This run uses the ASAP7 PDK with modified .lib files. The gates' delay, capacitance and power values were changed, so the results differ from those of the original ASAP7. The other PDK files (.lef, .gds, wire RC) are unchanged.

## src/rtl/uart_pkg.sv

```systemverilog
// uart_pkg: register map, STATUS layout, shifter states and default divisor for the MMIO UART
package uart_pkg;
    localparam logic [1:0] OFF_TXDATA  = 2'd0;
    localparam logic [1:0] OFF_STATUS  = 2'd1;
    localparam logic [1:0] OFF_BAUDDIV = 2'd2;
    localparam logic [1:0] OFF_RSVD    = 2'd3;

    localparam int ST_SHIFTING = 0;
    localparam int ST_FULL     = 1;
    localparam int ST_EMPTY    = 2;
    localparam int ST_OVF      = 3;
    localparam int ST_CNT_LSB  = 4;
    localparam int ST_CNT_W    = 5;

    localparam int DEFAULT_DIV = 868;

    typedef enum logic [1:0] {S_IDLE, S_START, S_DATA, S_STOP} state_t;

    // A zero divisor would never end a bit; treat it as the fastest legal rate.
    function automatic logic [15:0] clamp_div(input logic [15:0] v);
        return (v == 16'd0) ? 16'd1 : v;
    endfunction
endpackage

```

## src/rtl/uart_tx_fifo.sv

```systemverilog
// uart_tx_fifo: byte FIFO feeding the shifter; head byte is visible before it is popped
module uart_tx_fifo
    import uart_pkg::*;
#(
    parameter int DEPTH = 4
) (
    input  logic                clk,
    input  logic                rst,
    input  logic                i_push,
    input  logic [7:0]          i_din,
    input  logic                i_pop,
    output logic [7:0]          o_dout,
    output logic                o_full,
    output logic                o_empty,
    output logic [ST_CNT_W-1:0] o_count
);
    localparam int AW = $clog2(DEPTH);

    logic [7:0]          r_mem [DEPTH];
    logic [AW-1:0]       r_wp;
    logic [AW-1:0]       r_rp;
    logic [ST_CNT_W-1:0] r_cnt;
    logic                w_wr;
    logic                w_rd;

    // A push into a full FIFO still lands when the head leaves in the same cycle.
    assign w_rd    = i_pop & ~o_empty;
    assign w_wr    = i_push & (~o_full | w_rd);
    assign o_full  = r_cnt == ST_CNT_W'(DEPTH);
    assign o_empty = r_cnt == '0;
    assign o_count = r_cnt;
    assign o_dout  = r_mem[r_rp];

    // Storage array; contents only matter once written
    always_ff @(posedge clk)
        if (w_wr) r_mem[r_wp] <= i_din;

    // Pointers and occupancy; reset discards anything queued
    always_ff @(posedge clk or posedge rst)
        if (rst) begin
            r_wp  <= '0;
            r_rp  <= '0;
            r_cnt <= '0;
        end else begin
            if (w_wr) r_wp <= r_wp + 1'b1;
            if (w_rd) r_rp <= r_rp + 1'b1;
            r_cnt <= r_cnt + ST_CNT_W'(w_wr) - ST_CNT_W'(w_rd);
        end
endmodule

```

## src/rtl/mmio_uart_tx.sv

```systemverilog
// mmio_uart_tx: memory-mapped 8N1 UART transmitter with TX FIFO, status and baud divisor registers
module mmio_uart_tx
    import uart_pkg::*;
#(
    parameter logic [31:0] BASE_ADDR    = 32'h0000_2000,
    parameter int          CLKS_PER_BIT = DEFAULT_DIV,
    parameter int          FIFO_DEPTH   = 4
) (
    input  logic        clk,
    input  logic        rst,
    input  logic        mem_en,
    input  logic        mem_we,
    input  logic [1:0]  mem_bs,
    input  logic [31:0] addr,
    input  logic [31:0] data_in,
    output logic [31:0] data_out,
    output logic        tx,
    output logic        tx_busy
);
    logic                w_hit;
    logic                w_stb;
    logic                w_wr;
    logic                w_rd;
    logic                w_push;
    logic                w_load;
    logic                w_full;
    logic                w_empty;
    logic                w_bit_end;
    logic                w_unused;
    logic [1:0]          w_off;
    logic [7:0]          w_head;
    logic [ST_CNT_W-1:0] w_count;
    logic [31:0]         w_status;
    logic [31:0]         w_rdata;

    logic                r_hit_q;
    logic                r_ovf;
    logic                r_tx;
    logic [31:0]         r_data_out;
    logic [15:0]         r_baud;
    logic [15:0]         r_div;
    logic [15:0]         r_cnt;
    logic [2:0]          r_bit;
    logic [7:0]          r_sh;
    state_t              r_state;

    // One access per enable assertion: only the rising edge of a hit acts.
    assign w_hit     = mem_en & (addr[31:4] == BASE_ADDR[31:4]);
    assign w_off     = addr[3:2];
    assign w_stb     = w_hit & ~r_hit_q;
    assign w_wr      = w_stb & mem_we;
    assign w_rd      = w_stb & ~mem_we;
    assign w_push    = w_wr & (w_off == OFF_TXDATA);
    assign w_bit_end = r_cnt == r_div - 16'd1;
    // Loading straight out of STOP keeps back-to-back frames gapless.
    assign w_load    = ~w_empty & ((r_state == S_IDLE) | ((r_state == S_STOP) & w_bit_end));
    assign w_unused  = ^{mem_bs, addr[1:0], data_in[31:16]};

    assign tx       = r_tx;
    assign data_out = r_data_out;
    assign tx_busy  = (r_state != S_IDLE) | ~w_empty;

    uart_tx_fifo #(.DEPTH(FIFO_DEPTH)) u_fifo (
        .clk     (clk),
        .rst     (rst),
        .i_push  (w_push),
        .i_din   (data_in[7:0]),
        .i_pop   (w_load),
        .o_dout  (w_head),
        .o_full  (w_full),
        .o_empty (w_empty),
        .o_count (w_count)
    );

    // Read mux: STATUS snapshot, BAUDDIV, zero for TXDATA and the reserved slot
    always_comb begin
        w_status                         = '0;
        w_status[ST_SHIFTING]            = r_state != S_IDLE;
        w_status[ST_FULL]                = w_full;
        w_status[ST_EMPTY]               = w_empty;
        w_status[ST_OVF]                 = r_ovf;
        w_status[ST_CNT_LSB +: ST_CNT_W] = w_count;
        w_rdata = ((w_off == OFF_TXDATA) | (w_off == OFF_RSVD)) ? '0 :
                  (w_off == OFF_STATUS) ? w_status : {16'h0, r_baud};
    end

    // Bus side: edge detect, read capture, divisor register, sticky overflow
    always_ff @(posedge clk or posedge rst)
        if (rst) begin
            r_hit_q    <= 1'b0;
            r_data_out <= '0;
            r_baud     <= 16'(CLKS_PER_BIT);
            r_ovf      <= 1'b0;
        end else begin
            r_hit_q <= w_hit;
            if (w_wr && w_off == OFF_BAUDDIV) r_baud <= clamp_div(data_in[15:0]);
            if (w_rd) r_data_out <= w_rdata;
            if (w_rd && w_off == OFF_STATUS) r_ovf <= 1'b0;
            else if (w_push & w_full & ~w_load) r_ovf <= 1'b1;
        end

    // Shifter FSM: start bit, 8 data bits LSB first, stop bit, each r_div cycles
    always_ff @(posedge clk or posedge rst)
        if (rst) begin
            r_state <= S_IDLE;
            r_tx    <= 1'b1;
            r_cnt   <= '0;
            r_div   <= 16'(CLKS_PER_BIT);
            r_bit   <= '0;
            r_sh    <= '0;
        end else if (w_load) begin
            r_state <= S_START;
            r_tx    <= 1'b0;
            r_cnt   <= '0;
            r_div   <= r_baud;
            r_bit   <= '0;
            r_sh    <= w_head;
        end else begin
            unique case (r_state)
                S_IDLE: ;
                S_START: begin
                    r_cnt <= w_bit_end ? '0 : r_cnt + 16'd1;
                    if (w_bit_end) begin
                        r_state <= S_DATA;
                        r_tx    <= r_sh[0];
                    end
                end
                S_DATA: begin
                    r_cnt <= w_bit_end ? '0 : r_cnt + 16'd1;
                    if (w_bit_end && r_bit == 3'd7) begin
                        r_state <= S_STOP;
                        r_tx    <= 1'b1;
                    end else if (w_bit_end) begin
                        r_bit <= r_bit + 3'd1;
                        r_sh  <= r_sh >> 1;
                        r_tx  <= r_sh[1];
                    end
                end
                S_STOP: begin
                    r_cnt <= w_bit_end ? '0 : r_cnt + 16'd1;
                    if (w_bit_end) r_state <= S_IDLE;
                end
            endcase
        end
endmodule

```

## config.mk

```make
export PLATFORM = asap7
export DESIGN_NAME = mmio_uart_tx
export DESIGN_NICKNAME = d
export VERILOG_FILES = /design/src/rtl/uart_pkg.sv /design/src/rtl/uart_tx_fifo.sv /design/src/rtl/mmio_uart_tx.sv
export SDC_FILE = /design/constraint.sdc
export NUM_CORES = 1
export LEC_CHECK = 0
export ABC_AREA = 1
export BUFFER_PORTS_ARGS = -buffer_cell BUFx2_ASAP7_75t_R
export CORE_ASPECT_RATIO = 0.6
export CORE_UTILIZATION = 55
export CORNER = TC
export CTS_BUF_LIST = BUFx8_ASAP7_75t_R
export DETAILED_ROUTE_END_ITERATION = 16
export GPL_ROUTABILITY_DRIVEN = 0
export PLACE_DENSITY = 0.81
export SKIP_LAST_GASP = 1
export SYNTH_ARGS = -nofsm -noshare
export SYNTH_HDL_FRONTEND = slang
export SYNTH_SLANG_ARGS = --single-unit
export TC_NLDM_LIB_FILES = /design/modified/asap7sc7p5t_AO_RVT_TT_nldm_211120.lib /design/modified/asap7sc7p5t_INVBUF_RVT_TT_nldm_220122.lib /design/modified/asap7sc7p5t_OA_RVT_TT_nldm_211120.lib /design/modified/asap7sc7p5t_SIMPLE_RVT_TT_nldm_211120.lib /design/modified/asap7sc7p5t_SEQ_RVT_TT_nldm_220123.lib
```

## constraint.sdc

```tcl
# times in ps, capacitances in fF
create_clock -name clk -period 680 [get_ports clk]
set_clock_uncertainty 20 [all_clocks]
set_input_delay 102 -clock clk [delete_from_list [all_inputs] [get_ports clk]]
set_output_delay 102 -clock clk [all_outputs]
set_load 10 [all_outputs]
```

## asap7_excerpts/config.mk

```make
# Excerpt of asap7/config.mk
# The design's config.mk overrides what is set with ?=.
export DONT_USE_CELLS          = *x1p*_ASAP7* *xp*_ASAP7*
export DONT_USE_CELLS          += SDF* ICG*
export PLACE_DENSITY ?= 0.60
export MIN_ROUTING_LAYER       ?= M2
export MIN_CLK_ROUTING_LAYER   ?= M4
export MAX_ROUTING_LAYER       ?= M7
```

## asap7_excerpts/tech.lef

```lef
# Excerpt of asap7/lef/asap7_tech_1x_201209.lef
LAYER M2
  TYPE ROUTING ;
  DIRECTION HORIZONTAL ;
  WIDTH 0.018 ;
  PITCH 0.045 0.036 ;
END M2
LAYER M3
  TYPE ROUTING ;
  DIRECTION VERTICAL ;
  PITCH 0.036 ;
  WIDTH 0.018 ;
END M3
LAYER M4
  TYPE ROUTING ;
  DIRECTION HORIZONTAL ;
  PITCH 0.048 ;
  WIDTH 0.024 ;
END M4
LAYER M5
  TYPE ROUTING ;
  DIRECTION VERTICAL ;
  PITCH 0.048 ;
  WIDTH 0.024 ;
END M5
LAYER M6
  TYPE ROUTING ;
  DIRECTION HORIZONTAL ;
  PITCH 0.064 ;
  WIDTH 0.032 ;
END M6
LAYER M7
  TYPE ROUTING ;
  DIRECTION VERTICAL ;
  PITCH 0.064 ;
  WIDTH 0.032 ;
  TYPE ROUTING ;
  DIRECTION VERTICAL ;
END M7
# Excerpt of asap7/lef/asap7sc7p5t_28_R_1x_220121a.lef
SITE asap7sc7p5t
  CLASS CORE ;
  SIZE 0.054 BY 0.270 ;
END asap7sc7p5t
```

## asap7_excerpts/setRC.tcl

```tcl
# Excerpt of asap7/setRC.tcl
# kohm/um and fF/um, for estimates until the routed wires are extracted.
set_layer_rc -layer M2 -resistance 4.62311E-02 -capacitance 1.84542E-01
set_layer_rc -layer M3 -resistance 3.63251E-02 -capacitance 1.53955E-01
set_layer_rc -layer M4 -resistance 2.03083E-02 -capacitance 1.89434E-01
set_layer_rc -layer M5 -resistance 1.93005E-02 -capacitance 1.71593E-01
set_layer_rc -layer M6 -resistance 1.18619E-02 -capacitance 1.76146E-01
set_layer_rc -layer M7 -resistance 1.25311E-02 -capacitance 1.47030E-01
set_wire_rc -signal -resistance 3.23151E-02 -capacitance 1.73323E-01
set_wire_rc -clock -resistance 5.13971E-02 -capacitance 1.44549E-01
```

## asap7_excerpts/modified/cells.lib

```liberty
/* modified .lib: these are not the original PDK's values */
/* An excerpt, not the whole library; the values are the modified ones that the flow read. It holds,
   for a selection of cell families, the type with the most instances after synthesis of run 1. Some
   cells of the worst setup path after synthesis of run 1 are included. Some of that path's arcs
   have their delay table, with only the index points near the path's slews and loads. Where several
   tables fit an arc's edges, the slowest sets its delay; tables that set no delay on this path are
   left out. Further tables are examples, with their first few index points only. Units and nominal
   conditions, the same in each file, are given once. Other cells, attributes and tables are
   omitted. */
/* /design/modified/asap7sc7p5t_AO_RVT_TT_nldm_211120.lib (modified) */
library (asap7sc7p5t_AO_RVT_TT_nldm_211120) {
  delay_model : table_lookup;
  capacitive_load_unit (1,ff);
  leakage_power_unit : "1pW";
  time_unit : "1ps";
  voltage_unit : "1V";
  input_threshold_pct_fall : 50;
  input_threshold_pct_rise : 50;
  nom_voltage : 0.7;
  output_threshold_pct_fall : 50;
  output_threshold_pct_rise : 50;
  slew_lower_threshold_pct_fall : 10;
  slew_lower_threshold_pct_rise : 10;
  slew_upper_threshold_pct_fall : 90;
  slew_upper_threshold_pct_rise : 90;
  lu_table_template (delay_template_7x7_x1) {
    variable_1 : input_net_transition;
    variable_2 : total_output_net_capacitance;
  }
  cell (AO21x1_ASAP7_75t_R) {
    area : 0.08748;
    leakage_power () {
      value : 76.4398;
    }
    pin (Y) {
      direction : output;
      function : "(A1 * A2) + (B)";
    }
    pin (A1) {
      direction : input;
      capacitance : 0.633868;
    }
    pin (A2) {
      direction : input;
      capacitance : 0.649823;
    }
    pin (B) {
      direction : input;
      capacitance : 0.65064;
    }
  }
  cell (AOI21x1_ASAP7_75t_R) {
    area : 0.11664;
    pin (Y) {
      direction : output;
      function : "(!A1 * !B) + (!A2 * !B)";
      timing () {
        related_pin : "A1";
        timing_sense : negative_unate;
        timing_type : combinational;
        cell_fall (delay_template_7x7_x1) {
          index_1 ("10, 20, 40, 80");
          index_2 ("5.76, 11.52");
          values ( \
            "34.6802, 58.189", \
            "39.4066, 62.9545", \
            "49.29, 72.7426", \
            "64.866, 92.2643" \
          );
        }
      }
    }
    pin (A1) {
      direction : input;
      capacitance : 1.26827;
    }
    pin (A2) {
      direction : input;
      capacitance : 1.09815;
    }
    pin (B) {
      direction : input;
      capacitance : 1.29318;
    }
  }
}
/* /design/modified/asap7sc7p5t_INVBUF_RVT_TT_nldm_220122.lib (modified) */
library (asap7sc7p5t_INVBUF_RVT_TT_nldm_211120) {
  lu_table_template (delay_template_7x7_x1) {
    variable_1 : input_net_transition;
    variable_2 : total_output_net_capacitance;
  }
  power_lut_template (power_template_7x7_x1) {
    variable_1 : input_transition_time;
    variable_2 : total_output_net_capacitance;
  }
  cell (BUFx2_ASAP7_75t_R) {
    area : 0.0729;
    leakage_power () {
      value : 88.6769;
    }
    pin (Y) {
      direction : output;
      function : "A";
      timing () {
        related_pin : "A";
        timing_sense : positive_unate;
        timing_type : combinational;
        cell_rise (delay_template_7x7_x1) {
          index_1 ("5, 10, 20");
          index_2 ("1.44, 2.88, 5.76");
          values ( \
            "20.7383, 24.7986, 32.1152", \
            "22.9152, 26.8902, 34.3409", \
            "26.8713, 30.8731, 38.1575" \
          );
        }
      }
    }
    pin (A) {
      direction : input;
      capacitance : 0.673192;
    }
  }
  cell (INVx1_ASAP7_75t_R) {
    area : 0.04374;
    leakage_power () {
      value : 62.4137;
    }
    pin (Y) {
      direction : output;
      function : "!A";
      timing () {
        related_pin : "A";
        timing_sense : negative_unate;
        timing_type : combinational;
        cell_rise (delay_template_7x7_x1) {
          index_1 ("5, 10");
          index_2 ("0.72, 1.44");
          values ( \
            "7.52879, 10.727", \
            "9.4823, 12.6613" \
          );
        }
      }
      internal_power () {
        related_pin : "A";
        rise_power (power_template_7x7_x1) {
          index_1 ("5, 10, 20");
          index_2 ("0.72, 1.44, 2.88");
          values ( \
            "0.11185, 0.114776, 0.116754", \
            "0.106938, 0.109699, 0.110544", \
            "0.105216, 0.106961, 0.11043" \
          );
        }
      }
    }
    pin (A) {
      direction : input;
      capacitance : 0.700519;
    }
  }
}
/* /design/modified/asap7sc7p5t_OA_RVT_TT_nldm_211120.lib (modified) */
library (asap7sc7p5t_OA_RVT_TT_nldm_211120) {
  lu_table_template (delay_template_7x7_x1) {
    variable_1 : input_net_transition;
    variable_2 : total_output_net_capacitance;
  }
  cell (OA21x2_ASAP7_75t_R) {
    area : 0.10206;
    leakage_power () {
      value : 113.806;
    }
    pin (Y) {
      direction : output;
      function : "(A1 * B) + (A2 * B)";
      timing () {
        related_pin : "B";
        timing_sense : positive_unate;
        timing_type : combinational;
        when : "(A1 * !A2)";
        cell_rise (delay_template_7x7_x1) {
          index_1 ("40, 80");
          index_2 ("1.44, 2.88, 5.76");
          values ( \
            "34.2754, 38.6216, 46.1532", \
            "41.4095, 45.8739, 53.4901" \
          );
        }
      }
    }
    pin (A1) {
      direction : input;
      capacitance : 0.732183;
    }
    pin (A2) {
      direction : input;
      capacitance : 0.772056;
    }
    pin (B) {
      direction : input;
      capacitance : 0.755903;
    }
  }
}
/* /design/modified/asap7sc7p5t_SIMPLE_RVT_TT_nldm_211120.lib (modified) */
library (asap7sc7p5t_SIMPLE_RVT_TT_nldm_211120) {
  lu_table_template (delay_template_7x7_x1) {
    variable_1 : input_net_transition;
    variable_2 : total_output_net_capacitance;
  }
  power_lut_template (power_template_7x7_x1) {
    variable_1 : input_transition_time;
    variable_2 : total_output_net_capacitance;
  }
  cell (AND2x2_ASAP7_75t_R) {
    area : 0.08748;
    leakage_power () {
      value : 98.8588;
    }
    pin (Y) {
      direction : output;
      function : "(A * B)";
      timing () {
        related_pin : "A";
        timing_sense : positive_unate;
        timing_type : combinational;
        cell_rise (delay_template_7x7_x1) {
          index_1 ("5, 10");
          index_2 ("1.44, 2.88");
          values ( \
            "30.021, 35.5569", \
            "31.8924, 37.4116" \
          );
        }
      }
    }
    pin (A) {
      direction : input;
      capacitance : 0.463993;
    }
    pin (B) {
      direction : input;
      capacitance : 0.505269;
    }
  }
  cell (FAx1_ASAP7_75t_R) {
    area : 0.20412;
    leakage_power () {
      value : 248.261;
    }
    pin (CON) {
      direction : output;
      function : "(!A * !B) + (!A * !CI) + (!B * !CI)";
      timing () {
        related_pin : "CI";
        timing_sense : negative_unate;
        timing_type : combinational;
        when : "(A * !B)";
        cell_fall (delay_template_7x7_x1) {
          index_1 ("5, 10, 20");
          index_2 ("2.88, 5.76, 11.52");
          values ( \
            "25.9763, 42.1308, 74.3178", \
            "27.6102, 43.7599, 75.8947", \
            "30.7394, 46.7941, 79.0599" \
          );
        }
      }
    }
    pin (SN) {
      direction : output;
      function : "(A * B * !CI) + (A * !B * CI) + (!A * B * CI) + (!A * !B * !CI)";
    }
    pin (A) {
      direction : input;
      capacitance : 2.08273;
    }
    pin (B) {
      direction : input;
      capacitance : 2.27625;
    }
    pin (CI) {
      direction : input;
      capacitance : 1.70368;
    }
  }
  cell (NAND2x1_ASAP7_75t_R) {
    area : 0.08748;
    leakage_power () {
      value : 108.57;
    }
    pin (Y) {
      direction : output;
      function : "(!A) + (!B)";
    }
    pin (A) {
      direction : input;
      capacitance : 1.0595;
    }
    pin (B) {
      direction : input;
      capacitance : 1.05965;
    }
  }
  cell (NAND2x2_ASAP7_75t_R) {
    area : 0.1458;
    pin (Y) {
      direction : output;
      function : "(!A) + (!B)";
      timing () {
        related_pin : "A";
        timing_sense : negative_unate;
        timing_type : combinational;
        cell_rise (delay_template_7x7_x1) {
          index_1 ("20, 40, 80");
          index_2 ("1.44, 2.88, 5.76, 11.52");
          values ( \
            "23.3127, 27.8481, 36.5585, 53.7108", \
            "31.5737, 37.6723, 47.8083, 65.141", \
            "43.0655, 51.6751, 65.331, 86.8928" \
          );
        }
      }
    }
    pin (A) {
      direction : input;
      capacitance : 2.05659;
    }
    pin (B) {
      direction : input;
      capacitance : 2.18229;
    }
  }
  cell (NOR2x1_ASAP7_75t_R) {
    area : 0.08748;
    leakage_power () {
      value : 106.682;
    }
    pin (Y) {
      direction : output;
      function : "(!A * !B)";
      timing () {
        related_pin : "B";
        timing_sense : negative_unate;
        timing_type : combinational;
        cell_rise (delay_template_7x7_x1) {
          index_1 ("40, 80");
          index_2 ("1.44, 2.88, 5.76");
          values ( \
            "20.618, 28.1392, 39.8418", \
            "26.6216, 36.6638, 52.3875" \
          );
        }
      }
      internal_power () {
        related_pin : "B";
        rise_power (power_template_7x7_x1) {
          index_1 ("5, 10");
          index_2 ("0.72, 1.44, 2.88");
          values ( \
            "0.289663, 0.29534, 0.299419", \
            "0.280479, 0.289215, 0.291638" \
          );
        }
      }
    }
    pin (A) {
      direction : input;
      capacitance : 0.971319;
    }
    pin (B) {
      direction : input;
      capacitance : 0.986665;
    }
  }
  cell (OR3x1_ASAP7_75t_R) {
    area : 0.08748;
    pin (Y) {
      direction : output;
      function : "(A) + (B) + (C)";
      timing () {
        related_pin : "C";
        timing_sense : positive_unate;
        timing_type : combinational;
        cell_fall (delay_template_7x7_x1) {
          index_1 ("40, 80, 160");
          index_2 ("0.72, 1.44");
          values ( \
            "55.0636, 60.7946", \
            "63.407, 69.3814", \
            "75.7564, 82.1439" \
          );
        }
      }
    }
    pin (A) {
      direction : input;
      capacitance : 0.839943;
    }
    pin (B) {
      direction : input;
      capacitance : 0.785348;
    }
    pin (C) {
      direction : input;
      capacitance : 0.785754;
    }
  }
  cell (OR4x1_ASAP7_75t_R) {
    area : 0.10206;
    leakage_power () {
      value : 95.9331;
    }
    pin (Y) {
      direction : output;
      function : "(A) + (B) + (C) + (D)";
    }
    pin (A) {
      direction : input;
      capacitance : 0.846568;
    }
    pin (B) {
      direction : input;
      capacitance : 0.783634;
    }
    pin (C) {
      direction : input;
      capacitance : 0.777843;
    }
    pin (D) {
      direction : input;
      capacitance : 0.805469;
    }
  }
  cell (TIEHIx1_ASAP7_75t_R) {
    area : 0.04374;
    leakage_power () {
      value : 1.12235;
    }
    pin (H) {
      direction : output;
      function : "1";
    }
  }
  cell (XOR2x2_ASAP7_75t_R) {
    area : 0.16038;
    leakage_power () {
      value : 198.615;
    }
    pin (Y) {
      direction : output;
      function : "(A * !B) + (!A * B)";
      timing () {
        related_pin : "A";
        timing_sense : negative_unate;
        timing_type : combinational;
        when : "B";
        cell_rise (delay_template_7x7_x1) {
          index_1 ("10, 20, 40");
          index_2 ("1.44, 2.88");
          values ( \
            "40.5577, 45.1236", \
            "44.4649, 48.9821", \
            "50.6826, 55.2449" \
          );
        }
      }
    }
    pin (A) {
      direction : input;
      capacitance : 1.03134;
    }
    pin (B) {
      direction : input;
      capacitance : 1.08867;
    }
  }
}
/* /design/modified/asap7sc7p5t_SEQ_RVT_TT_nldm_220123.lib (modified) */
library (asap7sc7p5t_SEQ_RVT_TT_nldm_220123) {
  lu_table_template (delay_template_7x7) {
    variable_1 : input_net_transition;
    variable_2 : total_output_net_capacitance;
  }
  power_lut_template (passive_power_template_7x1) {
    variable_1 : input_transition_time;
  }
  cell (DFFASRHQNx1_ASAP7_75t_R) {
    area : 0.37908;
    leakage_power () {
      value : 201.988;
    }
    pin (QN) {
      direction : output;
      function : "IQN";
      timing () {
        related_pin : "CLK";
        timing_sense : non_unate;
        timing_type : rising_edge;
        cell_fall (delay_template_7x7) {
          index_1 ("5, 10, 20");
          index_2 ("5.76, 11.52, 23.04");
          values ( \
            "93.5485, 118.622, 163.603", \
            "95.5544, 120.633, 165.61", \
            "99.4557, 124.536, 169.514" \
          );
        }
      }
    }
    pin (CLK) {
      direction : input;
      capacitance : 0.444383;
      internal_power () {
        when : "(!D * !RESETN * !SETN * !QN)";
        rise_power (passive_power_template_7x1) {
          index_1 ("5, 10, 20");
          values ( \
            "0.301726, 0.298442, 0.292928" \
          );
        }
      }
    }
    pin (D) {
      direction : input;
      capacitance : 0.539212;
    }
    pin (RESETN) {
      direction : input;
      capacitance : 0.710198;
    }
    pin (SETN) {
      direction : input;
      capacitance : 1.03627;
    }
    ff (IQN,IQNN) {
      clear : "!SETN";
      clocked_on : "CLK";
      next_state : "!D";
      preset : "!RESETN";
    }
  }
}
```

# results with the modified .lib
## Word level (Yosys, flattened, before mapping)

Memories as Yosys holds them, arrays and structs flattened.
Index checks and enable logic that the tools add are counted.

| word-level totals | value |
|---|---|
| word-level logic and storage cells | 102 |
| memories kept | 1 |
| RAM bits | 32 |
| register bits | 105 |

| cells by class | value |
|---|---|
| bitwise gates (word level) | 20 |
| add/subtract/negate cells | 7 |
| eq/ne operators | 15 |
| multiplexer cells | 28 |
| reductions and logical operators | 18 |

Memory list:

| memory | words | width | read ports | clocked after Yosys merged registers in | write ports | RTL line | text |
|---|---|---|---|---|---|---|---|
| u_fifo.r_mem | 4 | 8 | 1 | 0 | 1 | uart_tx_fifo.sv:19 | `logic [7:0] r_mem [DEPTH];` |

Operator list:

| kind | count |
|---|---|
| 16-bit 2-to-1 mux | 6 |
| 8-bit 2-to-1 mux | 4 |
| 28-bit by 10-bit == test with 1-bit output, second input constant | 1 |
| 16-bit by 1-bit adder with 16-bit output, second input constant | 1 |
| 16-bit == test | 1 |
| 16-bit logical NOT | 1 |
| 16-bit by 1-bit subtractor with 16-bit output, second input constant | 1 |
| 3-bit 2-to-1 mux | 4 |
| 1-bit AND | 11 |
| 2-bit nonzero test | 5 |
| 3-bit by 2-bit != test with 1-bit output, second input constant | 3 |
| 2-bit == test, second input constant | 4 |
| 1-bit 2-to-1 mux | 8 |
| 2-bit 2-to-1 mux | 4 |
| 2-bit one-hot mux with 3 select lines | 1 |
| 3-bit AND reduction | 2 |
| 5-bit by 1-bit adder with 5-bit output | 1 |
| 5-bit by 3-bit == test with 1-bit output, second input constant | 1 |
| 5-bit logical NOT | 1 |
| 1-bit NOT | 5 |
| 5-bit by 1-bit subtractor with 5-bit output | 1 |
| 2-bit by 1-bit adder with 2-bit output, second input constant | 2 |
| 2-bit by 1-bit == test with 1-bit output, second input constant | 2 |
| 2-bit logical NOT | 2 |
| 11 further kinds | 16 |

## Logic depth before layout (Yosys ltp)

Gate-level depths: netlist of run 1.

| logic depth | value |
|---|---|
| word-level depth | 10 |
| mapped depth | 19 |

## Cells and area by module

From an unflattened synthesis of run 1, not the netlist that was laid out.

| second synthesis, totals | value |
|---|---|
| cell total of the unflattened synthesis | 860 |
| area, all modules | 111.552 µm² |

By module, submodules not included:

| module | cells each | area each (µm²) | seq. area each (µm²) | instances |
|---|---|---|---|---|
| mmio_uart_tx | 635 | 79.913 | 30.326 | 1 |
| uart_tx_fifo | 225 | 31.639 | 12.743 | 1 |

## Least setup slack after synthesis of run 1

OpenSTA, ideal clock, no wires.

| timing path | value |
|---|---|
| kind | reg-to-reg |
| start point | reg r_div[1] |
| end point | reg u_fifo.r_cnt[4], in the netlist u_fifo.o_count[4] |
| library setup time | 23.5 ps |
| required time | 636.5 ps |
| slack | -37.4 ps |
| cell stages (with the launch flop) | 17 |
| arrival | 673.9 ps |
| clock period less this slack | 717.4 ps |
| path through | DFFASRHQNx1 NAND2x2 NOR2x2 NAND2x2 NOR2x2 XOR2x2 OAI21x1 NOR3x1 AOI21x1 NOR2x2 NOR2x2 NOR2x1 OA21x2 FAx1 OR3x1 OA21x2 XOR2x2 |

| between the ends | value |
|---|---|
| cells in the longest elaborated chain, start to end | 10 |

RTL lines:

| what | RTL line | text |
|---|---|---|
| start: declaration | mmio_uart_tx.sv:41 | `logic [15:0] r_div;` |
| start signal: assignment | mmio_uart_tx.sv:108 | `r_div <= 16'(CLKS_PER_BIT);` |
| start signal: assignment | mmio_uart_tx.sv:115 | `r_div <= r_baud;` |
| 16-bit by 1-bit subtractor with 16-bit output (*) | mmio_uart_tx.sv:54 | `assign w_bit_end = r_cnt == r_div - 16'd1;` |
| 16-bit == test (*) | mmio_uart_tx.sv:54 |  |
| 1-bit AND (*) | mmio_uart_tx.sv:56 | `assign w_load = ~w_empty & ((r_state == S_IDLE) \| ((r_state == S_STOP) & w_bit_end));` |
| 1-bit OR (*) | mmio_uart_tx.sv:56 |  |
| 1-bit AND (*) | mmio_uart_tx.sv:56 |  |
| 1-bit AND (*) | uart_tx_fifo.sv:27 | `assign w_rd = i_pop & ~o_empty;` |
| 1-bit OR | uart_tx_fifo.sv:28 | `assign w_wr = i_push & (~o_full \| w_rd);` |
| 1-bit AND | uart_tx_fifo.sv:28 |  |
| 5-bit by 1-bit adder with 5-bit output | uart_tx_fifo.sv:47 | `r_cnt <= r_cnt + ST_CNT_W'(w_wr) - ST_CNT_W'(w_rd);` |
| 5-bit by 1-bit subtractor with 5-bit output (*) | uart_tx_fifo.sv:47 |  |
| end signal: assignment | uart_tx_fifo.sv:47 |  |
| end: declaration | uart_tx_fifo.sv:22 | `logic [ST_CNT_W-1:0] r_cnt;` |

Every way passes the cells marked *; elsewhere a longest branch is shown, timed or not.
A chain may end at the register's enable or synchronous reset.

## Worst setup path after layout of run 1

| timing path | value |
|---|---|
| start point | reg r_div[4] |
| end point | reg u_fifo.r_cnt[4], in the netlist u_fifo.o_count[4] |

The elaborated chain is that of the path after synthesis.

## Use of the excerpt's cells after synthesis of run 1

Cells by type:

| cell type | count | area (µm²) |
|---|---|---|
| NOR2x1 | 238 | 20.820 |
| INVx1 | 148 | 6.474 |
| DFFASRHQNx1 | 89 | 33.738 |
| AO21x1 | 64 | 5.599 |
| NAND2x1 | 51 | 4.461 |
| OA21x2 | 38 | 3.878 |
| BUFx2 | 33 | 2.406 |
| AND2x2 | 24 | 2.100 |
| XOR2x2 | 19 | 3.047 |
| AOI21x1 | 15 | 1.750 |
| OR4x1 | 14 | 1.429 |
| OR3x1 | 12 | 1.050 |
| NAND2x2 | 2 | 0.292 |
| FAx1 | 1 | 0.204 |
| TIEHIx1 | 1 | 0.044 |
| types not in the excerpt (22) | 157 | 23.984 |
| all cells | 906 | 111.275 |

## Cell delays on the worst setup path before layout of run 1

OpenSTA, ideal clock, no wires.

| launch | value |
|---|---|
| kind | reg-to-reg |
| clock arrival at the launching flip-flop | 0.0 ps |

Arcs:

| cell type | timing arc | transitions | input slew (ps) | fanout | load capacitance (fF) | arc delay (ps) | arrival at the output (ps) |
|---|---|---|---|---|---|---|---|
| DFFASRHQNx1 | CLK -> QN | rise -> fall | 0.0 | 5 | 6.67 | 95.5 | 95.5 |
| NAND2x2 | B -> Y | fall -> rise | 72.0 | 3 | 4.07 | 49.4 | 144.9 |
| NOR2x2 | A -> Y | rise -> fall | 56.3 | 6 | 7.59 | 35.9 | 180.8 |
| NAND2x2 | A -> Y | fall -> rise | 40.5 | 4 | 5.39 | 46.7 | 227.5 |
| NOR2x2 | B -> Y | rise -> fall | 53.9 | 2 | 2.00 | 19.2 | 246.7 |
| XOR2x2 | A -> Y | fall -> rise | 19.9 | 1 | 1.65 | 45.1 | 291.8 |
| OAI21x1 | B -> Y | rise -> fall | 16.3 | 1 | 1.27 | 15.6 | 307.3 |
| NOR3x1 | A -> Y | fall -> rise | 18.1 | 2 | 2.31 | 19.6 | 326.9 |
| AOI21x1 | A1 -> Y | rise -> fall | 29.2 | 6 | 6.41 | 46.6 | 373.5 |
| NOR2x2 | B -> Y | fall -> rise | 67.1 | 5 | 6.27 | 35.5 | 409.0 |
| NOR2x2 | B -> Y | rise -> fall | 45.0 | 8 | 13.58 | 42.0 | 451.0 |
| NOR2x1 | B -> Y | fall -> rise | 56.0 | 4 | 3.77 | 35.7 | 486.6 |
| OA21x2 | B -> Y | rise -> rise | 46.5 | 1 | 1.70 | 36.2 | 522.9 |
| FAx1 | CI -> CON | rise -> fall | 16.4 | 3 | 2.93 | 29.9 | 552.7 |
| OR3x1 | C -> Y | fall -> fall | 50.3 | 1 | 0.75 | 57.4 | 610.2 |
| OA21x2 | B -> Y | fall -> fall | 20.2 | 1 | 1.03 | 25.2 | 635.4 |
| XOR2x2 | A -> Y | fall -> rise | 12.2 | 1 | 0.54 | 38.6 | 673.9 |

| at the end point | value |
|---|---|
| arrival | 673.9 ps |
| required time | 636.5 ps |
| slack | -37.4 ps |

# results with the modified .lib
==> metrics.txt, run 1 <==
DIE AREA roughly 270 um2; Clock Root Buffer BUFx8; DR WL/cell between 1.5 and 2 um; Row Count 40; CTS tree done; grt total ovfl 0; critical path type reg -> reg; CP max stage cell DFFASRHQNx1; commonest non-fill, non-tap cells in the layout 237 x NOR2x1, 147 x INVx1, 89 x DFFASRHQNx1, 89 x TIEHIx1, 67 x BUFx2; worst relative slew slack 0.300; endpoints failing hold 0; Synth cell types 37; Hold/Removal Path Class in -> async; synth top area cells DFFASRHQNx1 30%, NOR2x1 19%, DFFHQNx1 8.4%; top cell type's share of synthesized area 0.303; total routed wirelength 2080 um; post-DP HPWL 1590 um; setup violators final 0; fill count 1051; most common cell after layout, fill and taps aside NOR2x1; core box area 198 um2; CP max stage delay 85 ps; Global Route Usage Sum 0.0998; Tmin final between 600 and 700 ps; Max Freq between 1500 and 2000 MHz; Final period util 0.968; Seq. cell area 43.1 um2; I/O pin total between 100 and 150; ANT cells 0; status finished, final reports clean; crit-path max FO 4; vias per inst 6.49; die height about 13 um; Mapped Cells 906; first-pass GRT wire length 3320 um; CTS max path bufs 2; drt first pass iters 4; initial core utilization 0.563; pin count of the biggest net entering global routing 60; Peak VDD IR 1.59 mV; hold_ws 29.3 ps; DRC 0; register area share after synthesis 0.387; PwrDens a little over 3000 mW/mm2; RSZ-0062 raised after global routing no; M4 wire len about 280 um; Iter 0 DRT Violations 122; CTS sink count between 100 and 150; Syn. warnings 1; count of input and output buffers 67; M3 wire len roughly 860 um; Final Slew Violations 0; H-tree Lvls 4; multi-input logic area between 50 and 60 um2; post-route setup slack 21.8 ps; CP required 722 ps; Mean Syn Cell Area 0.123 um2; vias in the first global route 6767; FF+latch count, synth 121; antenna viol nets, final 0; critical path capture point type flip-flop; Post-Syn Area 111 um2; chip width 20.4 um; CP cell instances NAND2x1 -> NOR3x1 -> INVx1 -> NOR3x1 -> NOR2x1 -> NOR2x1 -> NOR2x1 -> INVx1 -> NOR3x1 -> AOI21x1 -> NOR2x2 -> NOR2x2 -> NOR2x2 -> OA21x2 -> FAx1 -> OR3x1 -> OA21x2 -> XOR2x2; max-cap violations 0; via count about 7600; Reg clk slew, reported paths 20 ps; Worst Tran Pin Value 224 ps; clock buffer count from CTS 17; Worst-Skew Late Latency 84 ps; sum of routed wire segments on M2 901 um; ratio of cells with drive above 1 in the final layout 0.240; # hold bufs at CTS 0; startpoint types flip-flop; Syn-to-layout area delta 13.8%; P_leak around 100 nW; area leader, netlist DFFASRHQNx1; dpl ws 14.0 ps; WP data arrival between 700 and 800 ps; Final #Nets 1149
[routing by layer]
| metal | vias to the layer above | share of wire | global-route usage |
|---|---|---|---|
| M3 | 462 | 0.41 | 0.163 |
| M2 | 4096 | 0.43 | 0.269 |
| M7 | - | 0 | 0 |
| M6 | 0 | 0 | 0 |
| M1 | 2987 | - | - |
| M5 | 0 | 0.019 | 0.0217 |
| M4 | 54 | 0.13 | 0.0424 |
[cells in the mapped netlist (all sizes together)]
master,n
NOR2,242
BUF,35
NAND3,1
OR2,1
AOI21,15
OAI21,11
NOR3,28
TIELO,1
OA22,2
AND3,16
AO21,64
XNOR2,9
OAI22,1
NAND2,53
XOR2,20
DFFASRHQN,89
DFFHQN,32
AND4,2
OA211,1
AOI211,1
OR4,14
OR5,1
AND5,6
AND2,24
TIEHI,1
OR3,12
INV,185
OA21,38
FA,1
[flip-flops by register name (all words and copies together) (netlist names), 2 cells and up]
register,flops
r_bit,3
r_state,2
u_fifo.o_count,5
data_out,16
r_div,16
r_sh,8
u_fifo.r_mem,32
r_cnt,16
u_fifo.r_wp,2
u_fifo.r_rp,2
r_baud,16
[layout make-up]
class,count,share of cell area
inverter,185,0.0712
tie,105,0.0363
timing repair buffer,85,0.0522
clock buffer,17,0.0235
tap,80,0.0184
clock inverter,15,0.0104
multi-input combinational,563,0.448
sequential,121,0.340
[cells by family after synthesis]
group           Yosys count  synth area share
compound gates          133             0.119
flops                   121             0.387
simple gates            400             0.345
fa+ha+maj                 1           0.00183
other cells               2          0.000786
xor+xnor                 29            0.0419
buf+inv                 220             0.104
[stage by stage]
stage	std cells	instance area, um2	total power, mW	setup TNS (ps)	utilization
2_1_floorplan	1009	116	0.216	-24.1	-
3_5_place_dp	1136	122	0.223	0	0.617
5_1_grt	1171	127	0.401	0	0.640
3_3_place_gp	1136	122	0.223	0	0.617
4_1_cts	1168	126	0.392	0	0.638
6_report	1171	127	0.390	0	0.640
[worst max-delay path: cells and delay by family, from the launching register on]
family,cells,cell delay [ps]
AO/OA/AOI/OAI,3,92
XOR/XNOR,1,39
adder cells (fa/ha/maj),1,33
buffers and inverters,2,51
flip-flops,1,85
AND/OR/NAND/NOR,11,315
[where the power goes]
group / leakage (nW) / internal (mW) / switching, mW / total [mW]
combinational: 80.8 / 0.00478 / 0.0204 / 0.0253
clock: 4.51 / 0.0737 / 0.0996 / 0.173
sequential: 16.2 / 0.192 / 0.00000000936 / 0.192
[worst paths after layout]
| path | start | end | slack (ps) | depth (start not counted) |
|---|---|---|---|---|
| max | r_div[4] | u_fifo.o_count[4] | 22 | 18 |
| min | rst | r_cnt[6] | 29 | 2 |
| max reg2reg | r_div[4] | u_fifo.o_count[4] | 22 | 18 |
| max in group asynchronous | rst | r_baud[2] | 424 | 3 |
| min in group clk | data_in[9] | r_baud[9] | 49 | 4 |
| min reg2reg | r_sh[7] | r_sh[7] | 53 | 1 |
[repair_timing]
item	CTS	global route
gates resized for setup	0	4
endpoints found under the setup margin	0	2
setup buffers	0	3
No activity file was read; power rests on OpenSTA's default activity.
==> run 2, diff against run 1 <==
Settings changed: RECOVER_POWER set to 100.
# results with the modified .lib
==> metrics.txt, run 2 (synthesis gave the netlist of run 1 again) <==
grt total ovfl 0; M3 wire len about 860 um; max reg flops 32; vias per inst 6.50; Peak VDD IR roughly 1.6 mV; post-route setup slack between 20 and 25 ps; ratio of cells with drive above 1 in the final layout 0.239; via count 7607; max-cap violations 1; placed cell areas 122 um2; Syn-to-layout area delta 13.6%; failing checks capacitance limit, slew limit; Final Cell Area about 130 um2; PwrDens about 3100 mW/mm2; H-tree Lvls 4; ANT cells 0; most flop-heavy register u_fifo.r_mem; clock buffer count from CTS 17; most common cell after layout, fill and taps aside NOR2x1; critical path type reg -> reg; die height 13.0 um; setup violators final 0; Clock Root Buffer BUFx8; WP data arrival 700 ps; drt first pass iters 4; endpoints failing hold 0; Final #Nets 1149; Row Count 40; Global Route Usage Sum 0.0998; CP required 722 ps; DIE AREA 265 um2; crit-path max FO 4; # hold bufs at CTS 0; Tmin final ~660 ps; DRC 0; RSZ-0062 raised after global routing no; commonest non-fill, non-tap cells in the layout 237 x NOR2x1, 148 x INVx1, 89 x DFFASRHQNx1, 89 x TIEHIx1, 74 x BUFx2; first-pass GRT wire length 3320 um; I/O pin total between 100 and 150; Layout Cells excl Fill 1171; M4 wire len 280 um; Worst-Skew Late Latency 84 ps; Hold/Removal Path Class in -> reg; dpl ws ~14 ps; chip width around 20 um; Iter 0 DRT Violations about 110; Max Freq 1520 MHz; fill count approximately 1100; Worst Tran Pin Value roughly 560 ps; worst relative slew slack -0.748; CTS tree done; post-DP HPWL 1590 um; Final Slew Violations 60; sum of routed wire segments on M2 903 um; critical path capture point type flip-flop; CTS max path bufs 2; Final period util 0.967; initial core utilization 0.563; Placed Cells 1136; Reg clk slew, reported paths 22 ps; startpoint types flip-flop; total routed wirelength 2090 um; vias in the first global route between 6000 and 7000; status complete, but fails checks; pin count of the biggest net entering global routing 60; count of input and output buffers 67; antenna viol nets, final 0; P_leak approximately 100 nW; CTS sink count 121; DR WL/cell roughly 1.8 um; core box area 198 um2
[run 2: changes by cell type in the layout (fill, tap and decap cells not counted)]
| cell | previous run | this run |
|---|---|---|
| BUFx3 | 15 | 9 |
| BUFx6f | 2 | 1 |
| INVx1 | 147 | 148 |
| BUFx2 | 67 | 74 |
| INVx3 | 8 | 7 |
[run 2: what timing repair did]
| item | in CTS | in global routing |
|---|---|---|
| gates resized for setup | 0 | 4 |
| endpoints found under the setup margin | 0 | 2 |
| endpoints found under the hold margin | 0 | 0 |
| setup buffers | 0 | 3 |
[run 2: area by class of cell]
class | count | area (um2) | share of cell area
repair buffers | 85 | 6.44 | 0.0510
well taps | 80 | 2.33 | 0.0185
clock buffers | 17 | 2.97 | 0.0235
multi-input cells | 563 | 56.7 | 0.449
clock inverters | 15 | 1.31 | 0.0104
inverters | 185 | 8.98 | 0.0710
flip-flops and latches | 121 | 43.1 | 0.341
tie cells | 105 | 4.59 | 0.0363
[run 2: per-stage QoR]
step / hold slack (ps) / total power [mW] / util / TNS [ps]
CTS: 36.1 / 0.392 / 0.638 / 0
floorplan: 49.9 / 0.216 / - / -24.1
detailed placement: 52.9 / 0.223 / 0.617 / 0
finish: 49.7 / 0.390 / 0.639 / 0
global route: 46.1 / 0.401 / 0.639 / 0
global placement: 53.1 / 0.223 / 0.617 / 0
[run 2: critical path, cell delays in order (launching register included)]
cell	delay [ps]
DFFASRHQNx1	85
NAND2x1	48
NOR3x1	37
INVx1	38
NOR3x1	33
NOR2x1	17
NOR2x1	13
NOR2x1	12
INVx1	12
NOR3x1	20
AOI21x1	34
NOR2x2	32
NOR2x2	23
NOR2x2	20
OA21x2	32
FAx1	33
OR3x1	59
OA21x2	26
XOR2x2	39
[run 2: path summary, 6_finish.rpt]
path                             startpoint                end  slack, ps  depth (start not counted)
min in group asynchronous               rst           r_cnt[6]        127                          2
max in group asynchronous               rst          r_baud[2]        176                          3
worst min-delay path            data_in[12]         r_baud[12]         50                          4
worst max register to register     r_div[4]  u_fifo.o_count[4]         22                         18
worst min register to register      r_sh[7]            r_sh[7]         53                          1
worst max-delay path               r_div[4]  u_fifo.o_count[4]         22                         18
[run 2: per-layer routing]
| layer | GRT usage | part of all wire | vias to the layer above |
|---|---|---|---|
| M7 | 0 | 0 | - |
| M6 | 0 | 0 | 0 |
| M5 | 0.0217 | 0.020 | 0 |
| M4 | 0.0424 | 0.13 | 56 |
| M3 | 0.163 | 0.41 | 462 |
| M2 | 0.269 | 0.43 | 4102 |
| M1 | - | - | 2987 |
[run 2: where the power goes]
group	internal (mW)	switching, mW
clock network	0.0737	0.0996
registers	0.192	0.00000000935
logic	0.00466	0.0204
total	0.270	0.120
==> run 3, diff against run 2 <==
Settings changed: CORE_UTILIZATION 55 to 50, PLACE_DENSITY 0.81 to 0.75, RECOVER_POWER 100 to 50, SLEW_MARGIN set to 20.
# results with the modified .lib
==> metrics.txt, run 3 (synthesis gave the netlist of run 1 again) <==
CTS tree done; I/O pin total 104; PwrDens 3050 mW/mm2; M4 Use GR 0.0427; ANT cells 0; Worst-Skew Late Latency 84 ps; Final period util 0.976; combinational cell fraction of total power 0.065; R2R setup slack 17 ps; DRC 0; fill count 1163; placed cell areas 122 um2; Syn-to-layout area delta 14.4%; first-pass GRT wire length 3320 um; ratio of cells with drive above 1 in the final layout 0.244; Placed Cells 1140; most flop-heavy register u_fifo.r_mem; crit-path max FO 6; Global Route Usage Sum 0.0917; CTS max path bufs 2; Reg clk slew, reported paths 21 ps; Final Slew Violations 0; core box area 218 um2; count of input and output buffers 67; max-cap violations 0; Clock Root Buffer BUFx8; H-tree Lvls 4; post-route setup slack roughly 17 ps; clock power share 0.442; Sw Pwr 0.119 mW; endpoints failing hold 0; RSZ-0062 raised after global routing yes; internal power ~0.27 mW; most common cell after layout, fill and taps aside NOR2x1; R2R cell count 16; post-DP HPWL 1610 um; Peak VDD IR 1.33 mV; hold_ws 18.7 ps; Layout Cells excl Fill 1185; startpoint types flip-flop; critical path capture point type flip-flop; commonest non-fill, non-tap cells in the layout 237 x NOR2x1, 149 x INVx1, 89 x DFFASRHQNx1, 89 x TIEHIx1, 71 x BUFx2; Worst Tran Pin Value 196 ps; clock buffer count from CTS 17; max reg flops 32; RR Endpoint u_fifo.o_count[4]; vias per inst 6.35; via count ~7500; antenna viol nets, final 0; GR Layer Usage M2 0.243; dpl ws around 5 ps; critical path type reg -> reg; initial core utilization 0.510; Tmin final about 660 ps; sequential power share 0.493; Iter 0 DRT Violations 140; Row Count 42; DR WL/cell around 1.8 um; drt first pass iters 4; Hold/Removal Path Class in -> async; Final #Nets 1159; setup violators final 0; WP data arrival 705 ps; status finished, final reports clean; chip width 21.3 um; vias in the first global route 6700; Final Cell Area roughly 130 um2; total routed wirelength 2110 um; pin count of the biggest net entering global routing 65; Sw Share 0.306; CTS sink count 121; r2r startpoint r_div[2]; Max Freq 1510 MHz; die height 13.6 um; CP required 722 ps; grt total ovfl 0; P_leak 102 nW; busiest grt layer M2; DIE AREA 288 um2; M3 Track Usage GR 0.148; worst relative slew slack 0.388
## run 3: final cells by class
class	count	area, um2	area share
Timing Repair Buffer	95	7.28	0.0572
Multi-Input combinational cell	563	56.6	0.445
Clock buffer	17	2.97	0.0234
Tap cell	84	2.45	0.0192
Clock inverter	15	1.27	0.00997
Inverter	185	8.98	0.0706
Tie cell	105	4.59	0.0361
Sequential cell	121	43.1	0.338
## run 3: what timing repair did
action / in CTS / in global routing
hold buffers: 0 / 0
setup buffers: 0 / 11
gates resized for setup: 0 / 1
hold endpoints to repair: 0 / 0
setup endpoints to repair: 0 / 1
## run 3: how the worst max path moves through the flow
stage	startpoint	end	slack (ps)
floorplan	r_div[1]	u_fifo.o_count[4]	-24
global placement	r_div[3]	u_fifo.o_count[4]	14
detailed placement	r_div[3]	u_fifo.o_count[4]	5
CTS	r_div[3]	u_fifo.o_count[4]	3
global route	r_div[3]	u_fifo.o_count[4]	-3
finish	r_div[2]	u_fifo.o_count[4]	17
## run 3: worst max-delay path, stage by stage, from the launching register on
cell and delay, ps:
DFFASRHQNx1 92, NAND2x2 41, NOR2x2 32, NAND2x2 47
NOR2x2 20, XOR2x2 46, OAI21x1 17, NOR3x1 22
AOI21x1 30, NOR2x2 36, NOR2x2 25, NOR2x2 21
OA21x2 33, FAx1 30, OR3x1 58, OA21x2 25
XOR2x2 39
## run 3: layer usage
| layer | up-vias | wire length (um) | share of wire |
|---|---|---|---|
| M7 | - | 0 | 0 |
| M6 | 0 | 0 | 0 |
| M5 | 0 | 51 | 0.024 |
| M4 | 59 | 262 | 0.12 |
| M3 | 437 | 854 | 0.40 |
| M2 | 4017 | 944 | 0.45 |
| M1 | 3006 | - | - |
## run 3: through the flow
step | TNS, ps | util | total power, mW
after floorplan | -24.1 | - | 0.216
after global placement | 0 | 0.559 | 0.223
after detailed placement | 0 | 0.559 | 0.223
after CTS | 0 | 0.579 | 0.390
after global routing | -3.02 | 0.584 | 0.399
final | 0 | 0.584 | 0.388
## run 3: power by group through the flow
stage	combinational [mW]	sequential [mW]	clock (mW)
floorplan	0.0178	0.199	0
detailed placement	0.0249	0.198	0
global placement	0.0248	0.198	0
finish	0.0252	0.192	0.172
global route	0.0267	0.191	0.181
CTS	0.0249	0.192	0.173
